`src/rtl/disp_pkg.sv`:
```
`default_nettype none
// ============================================================================
//  Module   : disp_pkg
//  Purpose  : Shared defaults and helpers for the seven-segment scan
//             controller.
//  Revision : 1.0  initial release
// ============================================================================
package disp_pkg;

  // Default geometry and timing of the scanned display
  localparam int DEF_DIGITS   = 4;
  localparam int DEF_SCAN_DIV = 17;
  localparam int DEF_DEAD     = 64;

  // Widest display the nibble helper can address
  localparam int MAX_DIGITS   = 16;

  // Return nibble i of a packed hex vector (nibble 0 = least significant)
  function automatic logic [3:0] getNibble(input logic [4*MAX_DIGITS-1:0] v,
                                           input logic [31:0] i);
    return v[4*i +: 4];
  endfunction

endpackage
`default_nettype wire

```
`src/rtl/disp_scan_ctrl_scan_timer.sv`:
```
`default_nettype none
// ============================================================================
//  Module   : scan_timer
//  Purpose  : Slot prescaler plus digit index for the display scanner.
//             Each slot lasts 2^SCAN_DIV cycles; a frame is DIGITS slots.
//  Revision : 1.0  initial release
// ============================================================================
module scan_timer #(
  parameter int DIGITS   = 4,
  parameter int SCAN_DIV = 17,
  parameter int IDX_W    = 2
) (
  input  logic                clk,
  input  logic                rst_n,
  output logic [SCAN_DIV-1:0] cnt,
  output logic [IDX_W-1:0]    idx,
  output logic                tick,
  output logic                frameDone
);

  localparam logic [IDX_W-1:0] C_LAST_IDX = IDX_W'(DIGITS - 1);

  logic [SCAN_DIV-1:0] r_cnt;
  logic [IDX_W-1:0]    r_idx;

  // Free-running prescaler; the digit index steps once per full wrap
  always_ff @(posedge clk or negedge rst_n) begin
    if (!rst_n) begin
      r_cnt <= '0;
      r_idx <= '0;
    end else begin
      r_cnt <= r_cnt + 1'b1;
      if (tick) begin
        r_idx <= (r_idx == C_LAST_IDX) ? '0 : r_idx + 1'b1;
      end
    end
  end

  assign tick      = &r_cnt;
  assign frameDone = tick && (r_idx == C_LAST_IDX);
  assign cnt       = r_cnt;
  assign idx       = r_idx;

endmodule
`default_nettype wire

```
`src/rtl/disp_scan_ctrl.sv`:
```
`default_nettype none
// ============================================================================
//  Module   : disp_scan_ctrl
//  Purpose  : Time-multiplexed scan controller for a common-anode
//             seven-segment display driven through one hex decoder.
//             Display data is double-buffered and swapped only at frame
//             boundaries so a frame never mixes old and new digits.
//  Revision : 1.0  initial release
// ============================================================================
module disp_scan_ctrl
  import disp_pkg::*;
#(
  parameter int DIGITS   = DEF_DIGITS,
  parameter int SCAN_DIV = DEF_SCAN_DIV,
  parameter int DEAD     = DEF_DEAD
) (
  input  logic                clk,
  input  logic                rst_n,
  input  logic                load,
  input  logic [4*DIGITS-1:0] hex_in,
  input  logic [DIGITS-1:0]   point_in,
  input  logic [DIGITS-1:0]   blank_in,
  input  logic                lz_en,
  output logic [3:0]          D,
  output logic                LE,
  output logic                point,
  output logic [DIGITS-1:0]   AN,
  output logic                frame_done,
  output logic                pend
);

  localparam int                IDX_W  = $clog2(DIGITS);
  localparam logic [SCAN_DIV-1:0] C_DEAD = SCAN_DIV'(DEAD);

  logic [SCAN_DIV-1:0] w_cnt;
  logic [IDX_W-1:0]    w_idx;
  logic                w_tick;
  logic                w_frameDone;
  logic                w_commit;

  logic [4*DIGITS-1:0] r_pendHex,   r_activeHex;
  logic [DIGITS-1:0]   r_pendPoint, r_activePoint;
  logic [DIGITS-1:0]   r_pendBlank, r_activeBlank;
  logic                r_pend;

  logic [4*MAX_DIGITS-1:0] w_hexExt;
  logic [DIGITS-1:0]       w_zeroFrom;
  logic                    w_dead;

  scan_timer #(
    .DIGITS   (DIGITS),
    .SCAN_DIV (SCAN_DIV),
    .IDX_W    (IDX_W)
  ) u_scanTimer (
    .clk       (clk),
    .rst_n     (rst_n),
    .cnt       (w_cnt),
    .idx       (w_idx),
    .tick      (w_tick),
    .frameDone (w_frameDone)
  );

  // Frame boundary: last tick of the last slot
  assign w_commit = w_tick & w_frameDone;

  // Pending buffer capture and frame-boundary commit; a load landing on the
  // boundary still commits the older pending data and stays pending itself
  always_ff @(posedge clk or negedge rst_n) begin
    if (!rst_n) begin
      r_pendHex     <= '0;
      r_pendPoint   <= '0;
      r_pendBlank   <= '0;
      r_activeHex   <= '0;
      r_activePoint <= '0;
      r_activeBlank <= '0;
      r_pend        <= 1'b0;
    end else begin
      if (w_commit && r_pend) begin
        r_activeHex   <= r_pendHex;
        r_activePoint <= r_pendPoint;
        r_activeBlank <= r_pendBlank;
      end
      if (load) begin
        r_pendHex   <= hex_in;
        r_pendPoint <= point_in;
        r_pendBlank <= blank_in;
        r_pend      <= 1'b1;
      end else if (w_commit) begin
        r_pend      <= 1'b0;
      end
    end
  end

  // zeroFrom[g] is set when digit g and every more significant digit are 0
  for (genvar g = 0; g < DIGITS; g++) begin : g_zeroFrom
    assign w_zeroFrom[g] = ~|r_activeHex[4*DIGITS-1:4*g];
  end

  // Decoder and anode drive for the current slot
  always_comb begin
    w_hexExt                 = '0;
    w_hexExt[4*DIGITS-1:0]   = r_activeHex;
    D                        = getNibble(w_hexExt, 32'(w_idx));
    point                    = r_activePoint[w_idx];
    LE                       = 1'b1;
    if (r_activeBlank[w_idx]) begin
      LE = 1'b0;
    end else if (lz_en && (w_idx != '0) && w_zeroFrom[w_idx]) begin
      LE = 1'b0;
    end
    w_dead = (w_cnt < C_DEAD);
    AN     = '1;
    if (!w_dead) begin
      AN[w_idx] = 1'b0;
    end
  end

  assign frame_done = w_frameDone;
  assign pend       = r_pend;

endmodule
`default_nettype wire

```
`config.mk`:
```
export PLATFORM = ihp-sg13g2
export DESIGN_NAME = disp_scan_ctrl
export DESIGN_NICKNAME = d
export VERILOG_FILES = /design/src/rtl/disp_pkg.sv /design/src/rtl/disp_scan_ctrl_scan_timer.sv /design/src/rtl/disp_scan_ctrl.sv
export SDC_FILE = /design/constraint.sdc
export NUM_CORES = 1
export LEC_CHECK = 0
export BUFFER_PORTS_ARGS = -buffer_cell sg13g2_buf_1
export CORE_MARGIN = 20
export CORE_UTILIZATION = 35
export CTS_CLUSTER_DIAMETER = 120
export DETAILED_ROUTE_END_ITERATION = 6
export GPL_TIMING_DRIVEN = 1
export PLACE_DENSITY = 0.53
export SLEW_MARGIN = 20
export SYNTH_ARGS = -nofsm -noshare
export SYNTH_HDL_FRONTEND = slang
export SYNTH_HIERARCHICAL = 1
export SYNTH_SLANG_ARGS = --single-unit
```
`constraint.sdc`:
```
create_clock -name clk -period 2.2 [get_ports clk]
set_input_delay 0.44 -clock clk [delete_from_list [all_inputs] [get_ports clk]]
set_output_delay 0.44 -clock clk [all_outputs]
set_load 0.05 [all_outputs]
```
Word level (Yosys, flattened, before mapping)
Index checks and enable logic that the tools add are counted.

Multiplexer cells: 14. Shifts and indexed selects: 1. Order comparisons: 3. Equality and inequality tests: 1. Bitwise operators: 2. $add $sub $neg: 2. Reduce and logical (&&, ||, !) cells: 16.

Operator list (count): $shiftx 64x5->4 (1); $add 17x1->17 const B (1); $lt 17x7->1 const B (1); $reduce_and 17->1 (1); $reduce_or 16->1 (1); $reduce_or 12->1 (1); $mux 1 (8); $reduce_or 8->1 (1); $bmux 1 s2 (3); $logic_and 1x1->1 (5); $logic_not 1->1 (4); $mux 4 (1); $not 4->4 (1); $reduce_bool 2->1 (2); $reduce_or 4->1 (1); $lt 2x3->1 const B (1); $add 2x1->2 const B (1); $demux 1 s2 (1); $eq 2x2->1 const B (1); $ge 2x1->1 const B (1); $mux 2 (1); $and 1x1->1 (1).

Register bits: 68.

Logic depth before layout (Yosys ltp)
Depth in word-level cells: 7. Depth in mapped cells: 8. Mapped depth without buffers: 6.

Cells and area by module
Netlist, hierarchy kept.

Modules (own cells, without submodules): disp_scan_ctrl (cells an instance 132, area each 3830.2 µm², times used 1); scan_timer (cells an instance 66, area each 1466.0 µm², times used 1).

Worst setup path before layout
No wires, ideal clock.

Path type: register to register. Start point: reg u_scanTimer.r_cnt[0] (netlist: u_scanTimer/cnt[0]). End point: reg r_activeHex[8]. Arrival time: 1.649 ns. Setup time: 0.118 ns. Stages on the path, launching flop included: 9. Setup slack: 0.433 ns. Buffers on the path: 2. Cell sequence: dfrbpq_1 nand4_1 nor4_2 and4_1 and3_1 nand3_1 buf_4 buf_8 mux2_1.

Word-level cells in the longest chain between the ends: 4.

Ends and longest elaborated chain: from (decl) (line disp_scan_ctrl_scan_timer.sv:23) `logic [SCAN_DIV-1:0] r_cnt;`; from (signal assigned) (line disp_scan_ctrl_scan_timer.sv:32) `r_cnt <= r_cnt + 1'b1;`; $reduce_and 17->1 (line disp_scan_ctrl_scan_timer.sv:39) `assign tick = &r_cnt;`; named net w_tick (line disp_scan_ctrl.sv:37) `logic w_tick;`; $logic_and 1x1->1 (line disp_scan_ctrl_scan_timer.sv:40) `assign frameDone = tick && (r_idx == C_LAST_IDX);`; named net frame_done (line disp_scan_ctrl.sv:28) `output logic frame_done,`; $and 1x1->1 (line disp_scan_ctrl.sv:64) `assign w_commit = w_tick & w_frameDone;`; $logic_and 1x1->1 (line disp_scan_ctrl.sv:78) `if (w_commit && r_pend) begin`; to (signal assigned) (line disp_scan_ctrl.sv:79) `r_activeHex <= r_pendHex;`; to (decl) (line disp_scan_ctrl.sv:41) `logic [4*DIGITS-1:0] r_pendHex, r_activeHex;`.

The timed path passes the listed nets, and every way through them passes these cells. A chain may end at the register's enable or synchronous reset.

Final worst setup path
Start point: reg u_scanTimer.r_cnt[0] (netlist: u_scanTimer/cnt[0]). End point: out frame_done.

Word-level cells in the longest chain between the ends: 2.

Ends and longest elaborated chain (line): $reduce_and 17->1 (disp_scan_ctrl_scan_timer.sv:39); named net w_tick (disp_scan_ctrl.sv:37); $logic_and 1x1->1 (disp_scan_ctrl_scan_timer.sv:40); to (decl) (disp_scan_ctrl.sv:28).

The timed path passes the listed nets, and every way through them passes these cells.

==> metrics.md <==
| Metric | Value |
|---|---|
| Wl on Metal2 | `between 4000 and 5000 um` |
| Yosys cell types | `26` |
| Accumulated negative setup slack | `0 ns` |
| Sinks on Clock Net | `68` |
| Antenna violations before repair | `0` |
| Number of nets produced by synthesis | `226` |
| Starting utilization of the core area | `36.9%` |
| Post-synthesis instance area | `around 0.0053 sq mm` |
| GRT Residual Overflow | `0` |
| Startpoint kind of the worst setup timing path | `register` |
| Tap cells | `0` |
| Violated checks | `max-fanout violations` |
| Vias in the first global route | `1905` |
| GR Util All Layers | `4.47%` |
| Standard-cell row count | `31` |
| Number of buffers inserted by port buffering | `39` |
| Pins over their fanout limit | `1` |
| Final hold violation count | `0` |
| Clock latency on the worst-skew pair | `0.33 ns` |
| Final-layout fill cell count | `just over 800` |
| Drt pass-1 iters | `4` |
| Post-synthesis average cell area | `26.7 sq um` |
| Cell count after placement | `248` |
| Warnings, synthesis | `4` |
| Number of buffers added by the clock tree synthesis step | `17` |
| Detailed-route wire length | `7910 um` |
| Setup ws final | `0.205 ns` |
| Boundary Pins | `40` |
| Kind of path behind the tightest hold check | `register to register` |
| Final-stage net count | `296` |
| Unrepaired setup endpoints after global routing | `no` |
| Clock Pin Slew Worst Setup and Hold Paths | `approximately 0.030 ns` |
| Worst slack at placement | `between 0.3 and 0.4 ns` |
| #FFs+latches synth | `just under 70` |
| Final count of negative-setup-slack endpoints | `0` |
| First-pass GRT wire length | `12600 um` |
| Critical path peak fanout | `5` |
| Placement-stage cell area | `between 0.005 and 0.006 sq mm` |
| Result of the run | `complete, but fails checks` |
| Power per unit of standard cell area | `~440 mW/mm^2` |
| Routed wl Metal4 | `0 um` |
| Maximum number of pins on one net before global-route repair | `17` |
| # Max-Cap Violations | `0` |
| Maximum buffer depth of the clock tree | `2` |
| Via Count | `1636` |
| Arrival time worst endpoint | `1.55 ns` |
| Width of the chip | `163 um` |
| Number of hold buffers added after cts | `0` |
| Starting DRC count in detailed routing | `43` |
| Height of the die | `between 150 and 200 um` |
| Number of non-filler instances in the completed layout | `278` |
| Max Clk Rate | `501 MHz` |
| Detailed-route vias per instance | `5.88` |
| Ratio of cells with drive above 1 in the final layout | `about 9.0%` |
| Area of the die | `0.0266 sq mm` |
| # H-tree levels | `4` |
| Diodes inserted | `0` |
| Gate count after technology mapping | `between 150 and 200` |
| Type of the worst setup path | `register to output port` |
| Slew HR | `90.0%` |
| Master cell of the clock root buffer | `buf_4` |
| Slew of the pin with the lowest slew margin | `0.252 ns` |
| Required time of the worst setup path | `between 1.5 and 2 ns` |
| Worst setup EP type | `output port` |
| Routability cong. | `0.492` |
| Period utilization | `90.7%` |
| Worst Skew | `between 0.002 and 0.0025 ns` |
| Leading cell types in the layout, fill and taps excluded | `dfrbpq_1 (68), buf_1 (54), mux2_1 (48)` |
| Mean routed wirelength per cell | `28.4 um` |
| Routed wire length on Metal3 | `3690 um` |
| DRC | `0` |
| Most common cell after layout, fill and taps aside | `dfrbpq_1` |
| Core Area | `0.0143 sq mm` |
| Layout Cell Area excl Fill | `0.00607 sq mm` |
| Post-route ant nets | `0` |
| VDD IR-drop max | `between 0.01 and 0.015 V` |
| Static leakage | `~560 nW` |
| Time the worst path needs with I/O delays and setup | `roughly 2.0 ns` |
| TritonCTS clock tree | `built` |
| Post-detailed-placement half-perimeter wirelength | `around 6100 um` |
| Sequential-to-total area share from yosys stat | `a little over three fifths` |
| Fin util | `42.3%` |
| Area Growth Syn to Fin | `14.7%` |
| Final slew viol count | `0` |
## what timing repair did
| action | CTS | global route |
|---|---|---|
| gates resized for setup | 0 | 1 |
| setup buffers | 1 | 0 |
| setup endpoints to repair | 1 | 1 |
| pin swaps | 0 | 0 |
## final cells by class
class	count	area, sq um	area share, %
clock buffer	17	392	6.45
sequential	68	3330	54.9
multi-input combinational	116	1810	29.8
timing repair buffer	59	443	7.29
clock inverter	12	65.3	1.08
inverter	6	32.7	0.538
## metrics by stage
stage          power, mW  hold slack, ns
2_1_floorplan       1.76           0.266
3_3_place_gp        1.80           0.282
3_5_place_dp        1.80           0.284
4_1_cts             2.71           0.282
5_1_grt             2.77           0.261
6_report            2.69           0.292
## worst max-delay path: stages, from the launching register on
cell	delay [ns]
dfrbpq_1	0.22
nand4_1	0.16
nor4_2	0.26
and4_1	0.26
and3_1	0.17
buf_2	0.16
## kinds of logic after synthesis
group | after synthesis | synth area share, %
muxes | 54 | 20.8
AOI/OAI and AO/OA | 3 | 0.582
and+or+nand+nor | 41 | 7.88
buffers and inverters | 14 | 2.95
DFF | 68 | 62.9
xor gates and xnor gates | 18 | 4.93
## layer usage
| layer | track usage (%) | up-vias | part of all wire [%] |
|---|---|---|---|
| Metal1 | - | 915 | - |
| Metal5 | 0 | - | 0 |
| Metal3 | 7.50 | 0 | 47 |
| Metal2 | 10.7 | 721 | 53 |
| Metal4 | 0 | 0 | 0 |
## registers in the layout (all words and copies together), names as in the netlist
register,flops
u_scanTimer/cnt,17
r_activeHex,16
r_pendHex,16
r_activeBlank,4
r_activePoint,4
r_pendBlank,4
r_pendPoint,4
u_scanTimer/idx,2
pend,1
## where the power goes
| group | total [mW] | switching [mW] | internal [mW] |
|---|---|---|---|
| Combinational | 0.0662 | 0.0296 | 0.0365 |
| Sequential | 1.71 | 0.0147 | 1.70 |
| Clock | 0.906 | 0.342 | 0.564 |
## worst paths after layout
check                                    start             endpoint  slack (ns)  cells past startpoint
setup reg to reg            u_scanTimer/cnt[0]     r_activePoint[1]        0.46                      8
hold / removal             u_scanTimer/cnt[15]  u_scanTimer/cnt[15]        0.29                      1
max in group asynchronous                rst_n     r_activePoint[1]        1.33                      3
min in group asynchronous                rst_n        r_pendHex[12]        0.42                      1
setup / recovery            u_scanTimer/cnt[0]           frame_done        0.21                      5
hold reg to reg            u_scanTimer/cnt[15]  u_scanTimer/cnt[15]        0.29                      1
## Yosys cell counts
cell type   n  area share, %
and2_1      1           0.17
and3_1      2           0.48
inv_1       6           0.62
nand2_1     8            1.1
a21oi_1     1           0.17
nor2b_1     1           0.17
nor4_1      3           0.62
nand3_1     8            1.4
nor2_1      4           0.55
buf_8       2           0.89
and4_1      1           0.27
nand4_1     4           0.82
nor3_1      3           0.51
mux2_1     48             16
a21o_1      1           0.24
or2_1       1           0.17
o21ai_1     1           0.17
nand3b_1    1           0.24
nor4_2      3            1.2
xor2_1      5            1.4
dfrbpq_1   68             63
xnor2_1    13            3.6
nand2b_1    1           0.17
buf_2       2           0.34
mux4_1      6            4.3
buf_4       4            1.1
No activity file was read; power rests on OpenSTA's default activity.
